`src/rtl/fetch_controller.sv`:
```
// fetch_controller
// ----------------
// Instruction-fetch sequencer for the 16-bit pipeline. Owns the program
// counter, drives the read address of a one-cycle-latency instruction
// memory and fills the IF/ID register with instruction, PC and valid flag.
// Honours stall and branch redirect, and stops fetching after a HALT word.
//
// Ports:
//   clk          in   clock, all state on rising edge
//   rst          in   synchronous active-high reset (overrides everything)
//   stall        in   hold IF/ID and PC this cycle
//   redirect     in   branch/jump taken: flush, restart at redirect_pc
//   redirect_pc  in   redirect target address
//   mem_addr     out  instruction memory read address (combinational)
//   mem_inst     in   memory data for the previous cycle's mem_addr
//   if_inst      out  IF/ID instruction (registered)
//   if_pc        out  PC of if_inst (registered)
//   if_valid     out  if_inst is a real instruction
//   halted       out  high while in HALTED state
//   fetch_count  out  valid instructions delivered, wraps at 2^16
//   state_dbg    out  current FSM state (0 = FETCH, 1 = HALTED)
//
// Handshake: there is no ready/valid back-pressure; stall is the only flow
// control. if_valid qualifies if_inst/if_pc in every cycle it is high, and
// while stall is high the consumer sees the same if_* values repeated.
module fetch_controller #(
    parameter int unsigned          ADDR_W    = 10,
    parameter int unsigned          INST_W    = 16,
    parameter logic [ADDR_W-1:0]    RESET_PC  = '0,
    parameter logic [INST_W-1:0]    HALT_INST = 16'hFFFF
) (
    input  logic              clk,
    input  logic              rst,
    input  logic              stall,
    input  logic              redirect,
    input  logic [ADDR_W-1:0] redirect_pc,
    output logic [ADDR_W-1:0] mem_addr,
    input  logic [INST_W-1:0] mem_inst,
    output logic [INST_W-1:0] if_inst,
    output logic [ADDR_W-1:0] if_pc,
    output logic              if_valid,
    output logic              halted,
    output logic [15:0]       fetch_count,
    output logic              state_dbg
);

    typedef enum logic {
        S_FETCH  = 1'b0,
        S_HALTED = 1'b1
    } state_e;

    state_e            state_q, state_d;
    logic [ADDR_W-1:0] pc_q, pc_d;
    logic [ADDR_W-1:0] fpc_q, fpc_d;   // address of word arriving on mem_inst
    logic              fv_q, fv_d;     // that word is worth delivering
    logic [INST_W-1:0] if_inst_q, if_inst_d;
    logic [ADDR_W-1:0] if_pc_q, if_pc_d;
    logic              if_valid_q, if_valid_d;
    logic [15:0]       count_q, count_d;

    always_ff @(posedge clk) begin
        if (rst) begin
            state_q    <= S_FETCH;
            pc_q       <= RESET_PC;
            fpc_q      <= '0;
            fv_q       <= 1'b0;
            if_inst_q  <= '0;
            if_pc_q    <= '0;
            if_valid_q <= 1'b0;
            count_q    <= '0;
        end else begin
            state_q    <= state_d;
            pc_q       <= pc_d;
            fpc_q      <= fpc_d;
            fv_q       <= fv_d;
            if_inst_q  <= if_inst_d;
            if_pc_q    <= if_pc_d;
            if_valid_q <= if_valid_d;
            count_q    <= count_d;
        end
    end

    always_comb begin
        state_d    = state_q;
        pc_d       = pc_q;
        fpc_d      = fpc_q;
        fv_d       = fv_q;
        if_inst_d  = if_inst_q;
        if_pc_d    = if_pc_q;
        if_valid_d = if_valid_q;
        count_d    = count_q;
        mem_addr   = pc_q;

        if (redirect) begin
            // Target is issued this cycle, so it becomes the in-flight word.
            mem_addr   = redirect_pc;
            if_valid_d = 1'b0;
            fpc_d      = redirect_pc;
            fv_d       = 1'b1;
            pc_d       = redirect_pc + ADDR_W'(1);
            state_d    = S_FETCH;
        end else if (state_q == S_HALTED) begin
            // Stall is irrelevant here; nothing is fetched.
            if_valid_d = 1'b0;
        end else if (stall) begin
            // Re-read the in-flight word so it is still on mem_inst next cycle.
            mem_addr = fpc_q;
        end else begin
            if_inst_d  = mem_inst;
            if_pc_d    = fpc_q;
            if_valid_d = fv_q;
            fpc_d      = pc_q;
            fv_d       = 1'b1;
            pc_d       = pc_q + ADDR_W'(1);
            if (fv_q) begin
                count_d = count_q + 16'd1;
                if (mem_inst == HALT_INST) begin
                    // Deliver the HALT itself, squash the word issued behind it.
                    fv_d    = 1'b0;
                    pc_d    = pc_q;
                    state_d = S_HALTED;
                end
            end
        end
    end

    assign if_inst     = if_inst_q;
    assign if_pc       = if_pc_q;
    assign if_valid    = if_valid_q;
    assign halted      = (state_q == S_HALTED);
    assign fetch_count = count_q;
    assign state_dbg   = state_q;

endmodule

```
`config.mk`:
```
export PLATFORM = ihp-sg13g2
export DESIGN_NAME = fetch_controller
export DESIGN_NICKNAME = d
export VERILOG_FILES = /design/src/rtl/fetch_controller.sv
export SDC_FILE = /design/constraint.sdc
export NUM_CORES = 1
export LEC_CHECK = 0
export BUFFER_PORTS_ARGS = -buffer_cell sg13g2_buf_2
export CORE_ASPECT_RATIO = 0.75
export CORE_MARGIN = 25
export CORE_UTILIZATION = 25
export DETAILED_ROUTE_END_ITERATION = 8
export GPL_ROUTABILITY_DRIVEN = 0
export PLACE_DENSITY_LB_ADDON = 0.12
export SYNTH_ARGS = -nofsm -noshare
export SYNTH_HDL_FRONTEND = slang
export SYNTH_SLANG_ARGS = --single-unit
```
`constraint.sdc`:
```
create_clock -name clk -period 2.2 [get_ports clk]
set_clock_uncertainty 0.2 [all_clocks]
set_input_delay 0.33 -clock clk [delete_from_list [all_inputs] [get_ports clk]]
set_output_delay 0.33 -clock clk [all_outputs]
set_load 0.1 [all_outputs]
```
`ihp-sg13g2_excerpts/config.mk`:
```
# Some lines of ihp-sg13g2/config.mk
# The design's config.mk overrides what is set with ?=.
export DONT_USE_CELLS += \
sg13g2_lgcp_1 \
sg13g2_sighold \
sg13g2_slgcp_1 \
sg13g2_dfrbp_2
export MIN_ROUTING_LAYER    ?= Metal2
export MAX_ROUTING_LAYER    ?= Metal5
```
`ihp-sg13g2_excerpts/tech.lef`:
```
# Some lines of ihp-sg13g2/lef/sg13g2_tech.lef
LAYER Metal2
  TYPE ROUTING ;
  DIRECTION VERTICAL ;
  PITCH 0.48 ;
  WIDTH 0.20 ;
END Metal2
LAYER Metal3
  TYPE ROUTING ;
  DIRECTION HORIZONTAL ;
  PITCH 0.42 ;
  WIDTH 0.20 ;
END Metal3
LAYER Metal4
  TYPE ROUTING ;
  DIRECTION VERTICAL ;
  PITCH 0.48 ;
  WIDTH 0.20 ;
END Metal4
LAYER Metal5
  TYPE ROUTING ;
  DIRECTION HORIZONTAL ;
  PITCH 0.42 ;
  WIDTH 0.20 ;
END Metal5
# Some lines of ihp-sg13g2/lef/sg13g2_stdcell.lef
SITE CoreSite
  CLASS CORE ;
  SIZE 0.48 BY 3.78 ;
END CoreSite
```
`ihp-sg13g2_excerpts/setRC.tcl`:
```
# Some lines of ihp-sg13g2/setRC.tcl
# Resistance in kohm and capacitance in pF, per um of wire. Final timing uses extracted values instead.
set_layer_rc -layer Metal2 -resistance 2.53519E-03 -capacitance 1.69121E-04
set_layer_rc -layer Metal3 -resistance 1.54329E-03 -capacitance 1.82832E-04
set_layer_rc -layer Metal4 -resistance 6.31424E-04 -capacitance 1.66454E-04
set_layer_rc -layer Metal5 -resistance 6.84051E-04 -capacitance 8.57431E-05
set_wire_rc -signal -resistance 2.07259E-03 -capacitance 1.73072E-04
set_wire_rc -clock -resistance 2.48603E-03 -capacitance 1.44812E-04
```
`ihp-sg13g2_excerpts/cells.lib`:
```
/* An excerpt, not the whole library; the values are those that the flow read. Cells: for some kinds
   of gate, the type with the most instances after synthesis of the first run. It also covers part
   of the worst setup path after layout of the first run. Delay tables are given for some arcs of
   that path, cut to the rows and columns near its slews and loads. Where several tables fit an
   arc's edges, the slowest sets its delay; tables that set no delay on this path are left out.
   Everything else is left out. */
/* ihp-sg13g2/lib/sg13g2_stdcell_typ_1p20V_25C.lib */
library (sg13g2_stdcell_typ_1p20V_25C) {
  delay_model : table_lookup;
  capacitive_load_unit (1,pf);
  leakage_power_unit : "1pW";
  time_unit : "1ns";
  voltage_unit : "1V";
  nom_temperature : 25;
  nom_voltage : 1.2;
  operating_conditions (sg13g2_stdcell_typ_1p20V_25C) {
    process : 1;
    temperature : 25;
    voltage : 1.2;
  }
  lu_table_template (TIMING_DELAY_7x7ds1) {
    variable_1 : input_net_transition;
    variable_2 : total_output_net_capacitance;
  }
  cell (sg13g2_a21oi_1) {
    area : 9.072;
    cell_leakage_power : 114.477;
    pin (Y) {
      direction : "output";
      function : "!((A1*A2)+B1)";
      max_capacitance : 0.3;
    }
    pin (A1) {
      direction : "input";
      capacitance : 0.00301392;
    }
    pin (A2) {
      direction : "input";
      capacitance : 0.00304949;
    }
    pin (B1) {
      direction : "input";
      capacitance : 0.00287829;
    }
  }
  cell (sg13g2_a21oi_2) {
    area : 14.5152;
    pin (Y) {
      direction : "output";
      function : "!((A1*A2)+B1)";
      max_capacitance : 0.6;
      timing () {
        related_pin : "A2";
        timing_sense : negative_unate;
        timing_type : combinational;
        cell_fall (TIMING_DELAY_7x7ds1) {
          index_1 ("0.0966, 0.174");
          index_2 ("0.001, 0.0468, 0.078");
          values ( \
            "0.0687005, 0.175312, 0.239961", \
            "0.0866366, 0.20758, 0.274904" \
          );
        }
      }
    }
    pin (A1) {
      direction : "input";
      capacitance : 0.00581304;
    }
    pin (A2) {
      direction : "input";
      capacitance : 0.00608028;
    }
    pin (B1) {
      direction : "input";
      capacitance : 0.00564011;
    }
  }
  cell (sg13g2_buf_1) {
    area : 7.2576;
    cell_leakage_power : 110.317;
    pin (X) {
      direction : "output";
      function : "A";
      max_capacitance : 0.3;
      timing () {
        related_pin : "A";
        timing_sense : positive_unate;
        timing_type : combinational;
        cell_rise (TIMING_DELAY_7x7ds1) {
          index_1 ("0.0186, 0.0966, 0.174, 0.3294");
          index_2 ("0.0234, 0.039, 0.0648, 0.108");
          values ( \
            "0.115315, 0.158891, 0.230819, 0.350969", \
            "0.149228, 0.192875, 0.26469, 0.385024", \
            "0.170779, 0.214343, 0.286279, 0.406452", \
            "0.202704, 0.246186, 0.317797, 0.437829" \
          );
        }
      }
    }
    pin (A) {
      direction : "input";
      capacitance : 0.00226339;
    }
  }
  cell (sg13g2_buf_16) {
    area : 45.36;
    pin (X) {
      direction : "output";
      function : "A";
      max_capacitance : 4.8;
      timing () {
        related_pin : "A";
        timing_sense : positive_unate;
        timing_type : combinational;
        cell_fall (TIMING_DELAY_7x7ds1) {
          index_1 ("0.0186, 0.0966");
          index_2 ("0.001, 0.3744");
          values ( \
            "0.0631229, 0.12956", \
            "0.100157, 0.167888" \
          );
        }
      }
    }
    pin (A) {
      direction : "input";
      capacitance : 0.0170499;
    }
  }
  cell (sg13g2_dfrbpq_1) {
    area : 48.9888;
    cell_leakage_power : 510.516;
    pin (Q) {
      direction : "output";
      function : "IQ";
      max_capacitance : 0.3;
      timing () {
        related_pin : "CLK";
        timing_sense : non_unate;
        timing_type : rising_edge;
        cell_rise (TIMING_DELAY_7x7ds1) {
          index_1 ("0.0186, 0.0966");
          index_2 ("0.0234, 0.039, 0.0648");
          values ( \
            "0.221556, 0.264872, 0.336742", \
            "0.259702, 0.303134, 0.374646" \
          );
        }
      }
    }
    pin (CLK) {
      direction : "input";
      capacitance : 0.00276968;
    }
    pin (D) {
      direction : "input";
      capacitance : 0.00141962;
    }
    pin (RESET_B) {
      direction : "input";
      capacitance : 0.00508666;
    }
    ff (IQ,IQN) {
      clear : "RESET_B'";
      clocked_on : "CLK";
      next_state : "D";
    }
  }
  cell (sg13g2_nand2_1) {
    area : 7.2576;
    cell_leakage_power : 81.2456;
    pin (Y) {
      direction : "output";
      function : "!(A*B)";
      max_capacitance : 0.3;
    }
    pin (A) {
      direction : "input";
      capacitance : 0.00288593;
    }
    pin (B) {
      direction : "input";
      capacitance : 0.00297812;
    }
  }
  cell (sg13g2_nand2b_1) {
    area : 9.072;
    pin (Y) {
      direction : "output";
      function : "!(!A_N*B)";
      max_capacitance : 0.3;
      timing () {
        related_pin : "A_N";
        timing_sense : positive_unate;
        timing_type : combinational;
        cell_rise (TIMING_DELAY_7x7ds1) {
          index_1 ("0.0966, 0.174");
          index_2 ("0.001, 0.0234");
          values ( \
            "0.0854411, 0.151485", \
            "0.106475, 0.173123" \
          );
        }
      }
      timing () {
        related_pin : "B";
        timing_sense : negative_unate;
        timing_type : combinational;
        cell_fall (TIMING_DELAY_7x7ds1) {
          index_1 ("0.0186, 0.0966, 0.174, 0.3294");
          index_2 ("0.001, 0.0234, 0.039");
          values ( \
            "0.0378554, 0.132506, 0.196462", \
            "0.0611691, 0.167966, 0.232847", \
            "0.0754259, 0.198831, 0.266945", \
            "0.0940075, 0.24977, 0.326231" \
          );
        }
      }
    }
    pin (A_N) {
      direction : "input";
      capacitance : 0.00224218;
    }
    pin (B) {
      direction : "input";
      capacitance : 0.00302537;
    }
  }
  cell (sg13g2_nor2_1) {
    area : 7.2576;
    cell_leakage_power : 82.9235;
    pin (Y) {
      direction : "output";
      function : "!(A+B)";
      max_capacitance : 0.3;
    }
    pin (A) {
      direction : "input";
      capacitance : 0.00304068;
    }
    pin (B) {
      direction : "input";
      capacitance : 0.00291906;
    }
  }
  cell (sg13g2_o21ai_1) {
    area : 9.072;
    pin (Y) {
      direction : "output";
      function : "!((A1+A2)*B1)";
      max_capacitance : 0.3;
      timing () {
        related_pin : "B1";
        timing_sense : negative_unate;
        timing_type : combinational;
        when : "(!A1 * A2)";
        cell_rise (TIMING_DELAY_7x7ds1) {
          index_1 ("0.0186, 0.0966");
          index_2 ("0.001, 0.0234");
          values ( \
            "0.0262113, 0.103863", \
            "0.049992, 0.147256" \
          );
        }
      }
    }
    pin (A1) {
      direction : "input";
      capacitance : 0.00337155;
    }
    pin (A2) {
      direction : "input";
      capacitance : 0.0033406;
    }
    pin (B1) {
      direction : "input";
      capacitance : 0.00320963;
    }
  }
}
```
# The excerpt's cells in the synthesized netlist of the first run
# cell n total_area_um2
set synth_cells_by_type {}
lappend synth_cells_by_type {dfrbpq_1 65 3184.3}
lappend synth_cells_by_type {nand2_1 63 457.2}
lappend synth_cells_by_type {a21oi_1 59 535.2}
lappend synth_cells_by_type {nor2_1 39 283.0}
lappend synth_cells_by_type {buf_1 25 181.4}
lappend synth_cells_by_type {o21ai_1 13 117.9}
lappend synth_cells_by_type {nand2b_1 8 72.6}
lappend synth_cells_by_type {a21oi_2 1 14.5}
lappend synth_cells_by_type {{types not in the excerpt (25)} 150 1745.3}
lappend synth_cells_by_type {total 423 6591.6}

# Worst setup path after layout of the first run, arc by arc
# Extracted parasitics: loads include the wires, and delays are computed at the effective capacitance, not at the whole load.
dict set report layout_path_start {
  kind {register to output}
  launch_clock_arrival_ns 0.2906
}
# cell pins edges input_wire_delay_ns input_transition_ns load_cap_pF cell_delay_ns t_out_ns
set layout_path_arcs {}
lappend layout_path_arcs {dfrbpq_1 CLK->Q rise->rise 0.0000 0.0282 0.0361 0.2611 0.5518}
lappend layout_path_arcs {nand2b_1 A_N->Y rise->rise 0.0006 0.1516 0.0117 0.1321 0.6845}
lappend layout_path_arcs {buf_1 A->X rise->rise 0.0001 0.0656 0.0491 0.2068 0.8914}
lappend layout_path_arcs {buf_1 A->X rise->rise 0.0015 0.2046 0.0364 0.2131 1.1060}
lappend layout_path_arcs {nand2b_1 B->Y rise->fall 0.0000 0.1541 0.0037 0.0861 1.1921}
lappend layout_path_arcs {o21ai_1 B1->Y fall->rise 0.0000 0.0498 0.0068 0.0578 1.2500}
lappend layout_path_arcs {a21oi_2 A2->Y rise->fall 0.0000 0.1105 0.0205 0.1183 1.3683}
lappend layout_path_arcs {buf_16 A->X fall->fall 0.0003 0.0884 0.1033 0.1138 1.4824}
dict set report layout_path_end {
  arrival_time_ns 1.4845
  required_ns 1.6700
  path_slack_ns 0.1855
}

==> impl_metrics.toml, run 1 <==
[status]
status = "complete, but fails checks"
violations = "fanout limit"

[logic_synthesis]
synth_area_leaders = "dfrbpq_1 48%, a21oi_1 8.1%, nand2_1 6.9%"
synthSimpleGateAreaFrac_pct = 27.25
ys_warn_count = 1
synth-compound-area-share_pct = 12.58
synth_mux_area_share_pct = 3.578
synth_top_area_share_pct = 48.31
synth-seq-area-share_pct = 48.31
synth_top_area_cell = "dfrbpq_1"
synth-xor-area-share_pct = 3.964
synth-main-ff-cell = "dfrbpq_1"
syn_avg_cell_area_sq_um = 15.58
synth_comb_area_leader = "simple AND/OR/NAND/NOR gates"
synthDistinctLibCells = 33
synthCells = 423
synth-seq-cells = 65
synth_area_sq_mm = 0.006592

[drt]
dr.pass1.iters = 4
wl_um = 16780
vias_per_cell = 5.452
drc_errors = 0
wl_metal4_um = 183
metal2Wirelength_um = 7694
num_vias = 3402
dr_wl_metal3_um = 8906
antenna_left = 0
drt_iter0_drc = 135
wl_per_cell_um = 26.90

[place]
dpl.hpwl_um = 13510
numPortBuffers = 84
dpl_worst_slack_ps = 345.6

[clock_tree]
clock-sinks = 65
postCtsSetupBuffers = 0
insertion_delay_ps = 290
cts_tree = "built"
ctsLongestPathBuffers = 2
htree_levels = 4
cts-buffers-inserted = 17
ctsHoldBuffers = 9
cts_root_buf = "buf_8"
clk_pin_slew_ps = 30
cts_repair_resize_count = 0

[run]
maxCapViolations = 0

[grt]
grt_pass1_wl_um = 25440
grtUsageTotal_pct = 5.062
grt_pass1_vias = 3719
antenna_found_initial = 0
grt_max_degree = 17
grt-ovfl-total = 0

[critical_path]
cp.arrival_ps = 1480
critPathRequiredTime_ps = 1670
cp.depth = 7
critical_path_buf_inv_count = 3
slowest_delay_ps = 260
crit_type = "register to output pin"
path_max_fanout = 8
cp-start-kind = "register"
worst-r2r-cell-count = 5
crit_slowest_cell = "dfrbpq_1"
crit_path_end_kind = "output pin"
cp_top_family = "buffers and inverters"
cp_cell_sequence = "nand2b_1, buf_1, buf_1, nand2b_1, o21ai_1, a21oi_2, buf_16"

[timing]
fin_crit_sh_pct = 91.57
tightest_slew_ps = 364.9
final_max_slew_viol_count = 0
finalCriticalPeriod_ps = 2014
hold_viol_final = 0
setup_viol = 0
whs_ps = 22.87
grt_setup_unrepaired = "false"
layout_setup_ws_ps = 185.5
clock.fmax_mhz = 496.4
relSlewSlack_pct = 85.45
drv_fanout = 1
setup_tns_ps = 0

[die]
die_w_um = 237.5
initial_core_util_pct = 25.94
tapcell.inserted = 0
die_h_um = 190.6
die_area_sq_mm = 0.04527
core_area_sq_mm = 0.02541
row_count = 36
num_io_pins = 85

[cells_and_area]
num-fill-cells = 1676
multi_input_area_sq_mm = 0.003166
nets = 641
ff_latch_area_sq_mm = 0.003184
num_antenna_cells = 0
syn2layout_area_growth_pct = 40.38
layout-drive-gt1-share_pct = 18.91

[power_and_ir_drop]
p_leak_nw = 1056
vdd_ir_drop_max_mv = 4.013
power.density_mw_per_mm2 = 397.8

[hold_path]
hp-class = "primary input to register"
whs_path_depth = 3
per-layer routing:
layer   up-vias  global-route usage, %  part of all wire (%)
Metal5        -                      0                     0
Metal3       32                  9.729                    53
Metal2     1529                  10.55                    46
Metal4        0                      0                   1.1
Metal1     1841                      -                     -
registers in the layout, indices dropped and copies added (netlist names):
register / cells
fetch_count: 16
fpc_q: 10
fv_q: 1
halted: 1
if_inst: 16
if_pc: 10
if_valid: 1
pc_q: 10
cell usage after synthesis (9+ instances only):
cell type   n
a21oi_1    59
and2_1     11
buf_1      25
dfrbpq_1   65
inv_1      10
mux2_1     13
nand2_1    63
nand3_1    16
nor2_1     39
nor3_1     14
nor4_1      9
o21ai_1    13
xor2_1     10
logic make-up (layout without fill, tap and decap cells):
kind of cell	count (synthesis)	after routing
mux	13	13
xor+xnor	18	18
flops	65	65
other cells	1	65
compound gates	86	86
buf+inv	39	176
simple gates	201	201
area by class of cell:
type                            instances  share of cell area (%)
Inverter                               10                  0.5882
Sequential cell                        65                   34.41
Timing Repair Buffer                  134                   16.71
Clock inverter                         15                  0.8824
Tie cell                               65                   5.098
Clock buffer                           17                   8.098
Multi-Input combinational cell        318                   34.22
report_power, final:
group          switching (mW)  internal (mW)
registers              0.0258           1.65
logic                   0.268          0.153
clock network           0.471           1.11
placed cells by master, fill, tap and decap left out, types with 4 or more instances in the layout:
cell type,instances
buf_2,77
dfrbpq_1,65
nand2_1,63
a21o_1,7
or2_1,6
buf_1,38
dlygate4sd3_1,10
xor2_1,10
nor4_1,9
a22oi_1,4
a21oi_2,9
nor2b_1,4
nand4_1,8
nor2_1,39
tiehi,65
nand3_1,16
nor3_1,14
inv_1,25
o21ai_1,13
a21oi_1,51
nand2b_1,8
and2_1,11
xnor2_1,8
and4_1,8
mux2_1,13
and3_1,5
buf_16,25
metrics by stage:
step | total power, mW | area (sq um) | cells | util, %
2_1_floorplan | 1.944 | 7100 | 487 | -
3_3_place_gp | 2.108 | 8259 | 582 | 32.51
3_5_place_dp | 2.108 | 8259 | 582 | 32.51
4_1_cts | 3.725 | 9237 | 623 | 36.35
5_1_grt | 3.803 | 9253 | 624 | 36.42
6_report | 3.681 | 9253 | 624 | 36.42
final timing paths:
check | start | to | slack, ps
worst max-delay path | halted | mem_addr[3] | 190
worst min-delay path | mem_inst[11] | if_inst[11] | 20
worst max register to register | halted | fetch_count[10] | 580
worst min register to register | if_inst[8] | if_inst[8] | 100
worst min-delay path: stages:
cell     delay [ps]
buf_2            60
nand2_1          30
a21oi_1          50
Power figures use the tool's default switching activity.
==> inputs of run 2 (changes only) <==
--- a/config.mk
+++ b/config.mk
@@ -12,6 +12,7 @@
 export DETAILED_ROUTE_END_ITERATION = 8
 export GPL_ROUTABILITY_DRIVEN = 0
 export PLACE_DENSITY_LB_ADDON = 0.12
+export SETUP_SLACK_MARGIN = 0.5
 export SYNTH_ARGS = -nofsm -noshare
 export SYNTH_HDL_FRONTEND = slang
 export SYNTH_SLANG_ARGS = --single-unit
==> impl_metrics.toml, run 2 (same netlist as run 1, synthesis figures left out) <==
[critical_path]
worst-r2r-cell-count = 6
crit_start = "halted"
r2r_end = "fetch_count[10]"
cp.depth = 7
critPathCapture = "mem_addr[7]"
cp.arrival_ps = 1140
crit_slowest_cell = "dfrbpq_2"
critical_path_buf_inv_count = 3
r2r_slack_ps = 610
cp-start-kind = "register"
crit_type = "register to output pin"
cp_top_family = "buffers and inverters"
crit_path_end_kind = "output pin"
cp_cell_sequence = "nand2b_1, buf_8, buf_8, mux2_1, nor2_2, nor2_2, buf_16"
critPathRequiredTime_ps = 1670
slowest_delay_ps = 190
path_max_fanout = 8
rr_startpoint = "halted"

[drt]
antenna_left = 0
vias_per_cell = 5.344
wl_per_cell_um = 26.82
drt_iter0_drc = 107
num_vias = 3351
wl_um = 16820
drc_errors = 0
dr.pass1.iters = 6

[run]
maxCapViolations = 0

[cells_and_area]
nets = 644
num-fill-cells = 1678
num_antenna_cells = 0
layout_commonest_cell = "buf_2"
layout-drive-gt1-share_pct = 21.37
final_cell_mix = "82 x buf_2, 65 x tiehi, 64 x dfrbpq_1"
ff_latch_area_sq_mm = 0.003186
syn2layout_area_growth_pct = 42.36
multi_input_area_sq_mm = 0.003181

[timing]
finalCriticalPeriod_ps = 1673
clock.fmax_mhz = 597.9
final_max_slew_viol_count = 0
setup_viol = 0
drv_fanout = 1
layout_setup_ws_ps = 527.5
hold_viol_final = 0
tightest_slew_ps = 292.3
relSlewSlack_pct = 88.34
grt_setup_unrepaired = "true"
fin_crit_sh_pct = 76.02
setup_tns_ps = 0

[clock_tree]
cts-buffers-inserted = 17
insertion_delay_ps = 290
clk_pin_slew_ps = 30
htree_levels = 4
cts_root_buf = "buf_8"
clock-sinks = 65
ctsLongestPathBuffers = 2
cts_tree = "built"

[grt]
grtUsageTotal_pct = 5.021
grt-ovfl-total = 0
antenna_found_initial = 0
grt_pass1_wl_um = 25210
grt_max_degree = 17
grt_pass1_vias = 3717

[die]
tapcell.inserted = 0
initial_core_util_pct = 25.94
core_area_sq_mm = 0.02541
die_h_um = 190.6
die_w_um = 237.5
row_count = 36
num_io_pins = 85
die_area_sq_mm = 0.04527

[power_and_ir_drop]
p_leak_nw = 1049
power.density_mw_per_mm2 = 393.4
vdd_ir_drop_max_mv = 26.11

[place]
numPortBuffers = 84
dpl.hpwl_um = 13480
dpl_worst_slack_ps = 390.4

[hold_path]
hp-class = "primary input to register"

[status]
status = "complete, but fails checks"
violations = "fanout limit"
==> run 2: cell types whose count changed in the layout (fill, tap and decap cells not counted), sizes merged <==
cell         previous run  this run
buf                   141       143
dlygate4sd3            10        11
==> run 2: what timing repair did <==
item,in CTS,in global routing
endpoints found under the setup margin,10,17
gates resized for setup,9,6
hold buffers,9,2
setup buffers,3,1
pin swaps,1,3
endpoints found under the hold margin,9,2
==> run 2: final cells by class <==
class	instances	share of cell area (%)
sequential	65	33.95
timing repair buffer	137	17.67
clock inverter	15	0.8701
inverter	10	0.5994
clock buffer	17	7.985
multi-input combinational	318	33.89
tie	65	5.027
==> run 2: metrics by stage <==
stage / hold WS (ps) / power [mW] / instances / area (sq um) / util [%]
finish: 17.09 / 3.691 / 627 / 9384 / 36.93
global route: 1.666 / 3.820 / 627 / 9384 / 36.93
CTS: 1.346 / 3.723 / 624 / 9308 / 36.63
detailed placement: 91.54 / 2.109 / 580 / 8263 / 32.52
global placement: 85.83 / 2.109 / 580 / 8263 / 32.52
floorplan: 83.06 / 1.946 / 487 / 7122 / -
==> run 2: how the worst min path moves through the flow <==
stage | startpoint | endpoint | slack, ps | cells past startpoint
final | mem_inst[12] | if_inst[12] | 20 | 3
after detailed placement | if_inst[6] | if_inst[6] | 90 | 2
after CTS | mem_inst[13] | if_inst[13] | 1 | 3
after global placement | if_pc[9] | if_pc[9] | 90 | 2
after floorplan | fpc_q[7] | if_pc[7] | 80 | 2
after global routing | mem_inst[12] | if_inst[12] | 2 | 3
==> run 2: report_power, final <==
group | switching (mW) | internal (mW) | total [mW]
logic | 0.272 | 0.162 | 0.434
clock network | 0.470 | 1.11 | 1.58
registers | 0.0248 | 1.65 | 1.68
total | 0.766 | 2.92 | 3.69
==> run 2: routing by layer <==
layer   global-route usage, %  wire length (um)  vias up
Metal2                  10.54              7990     1496
Metal3                  9.491              8737       15
Metal1                      -                 -     1840
Metal4                 0.1249                87        0
Metal5                      0                 0        -
==> run 2: worst reg2reg max path, delay by kind of cell (launching register included) <==
family,cells,stage delay (ps)
AO/OA/AOI/OAI,1,70
flip-flops,1,190
AND/OR/NAND/NOR,4,860
buffers and inverters,1,140
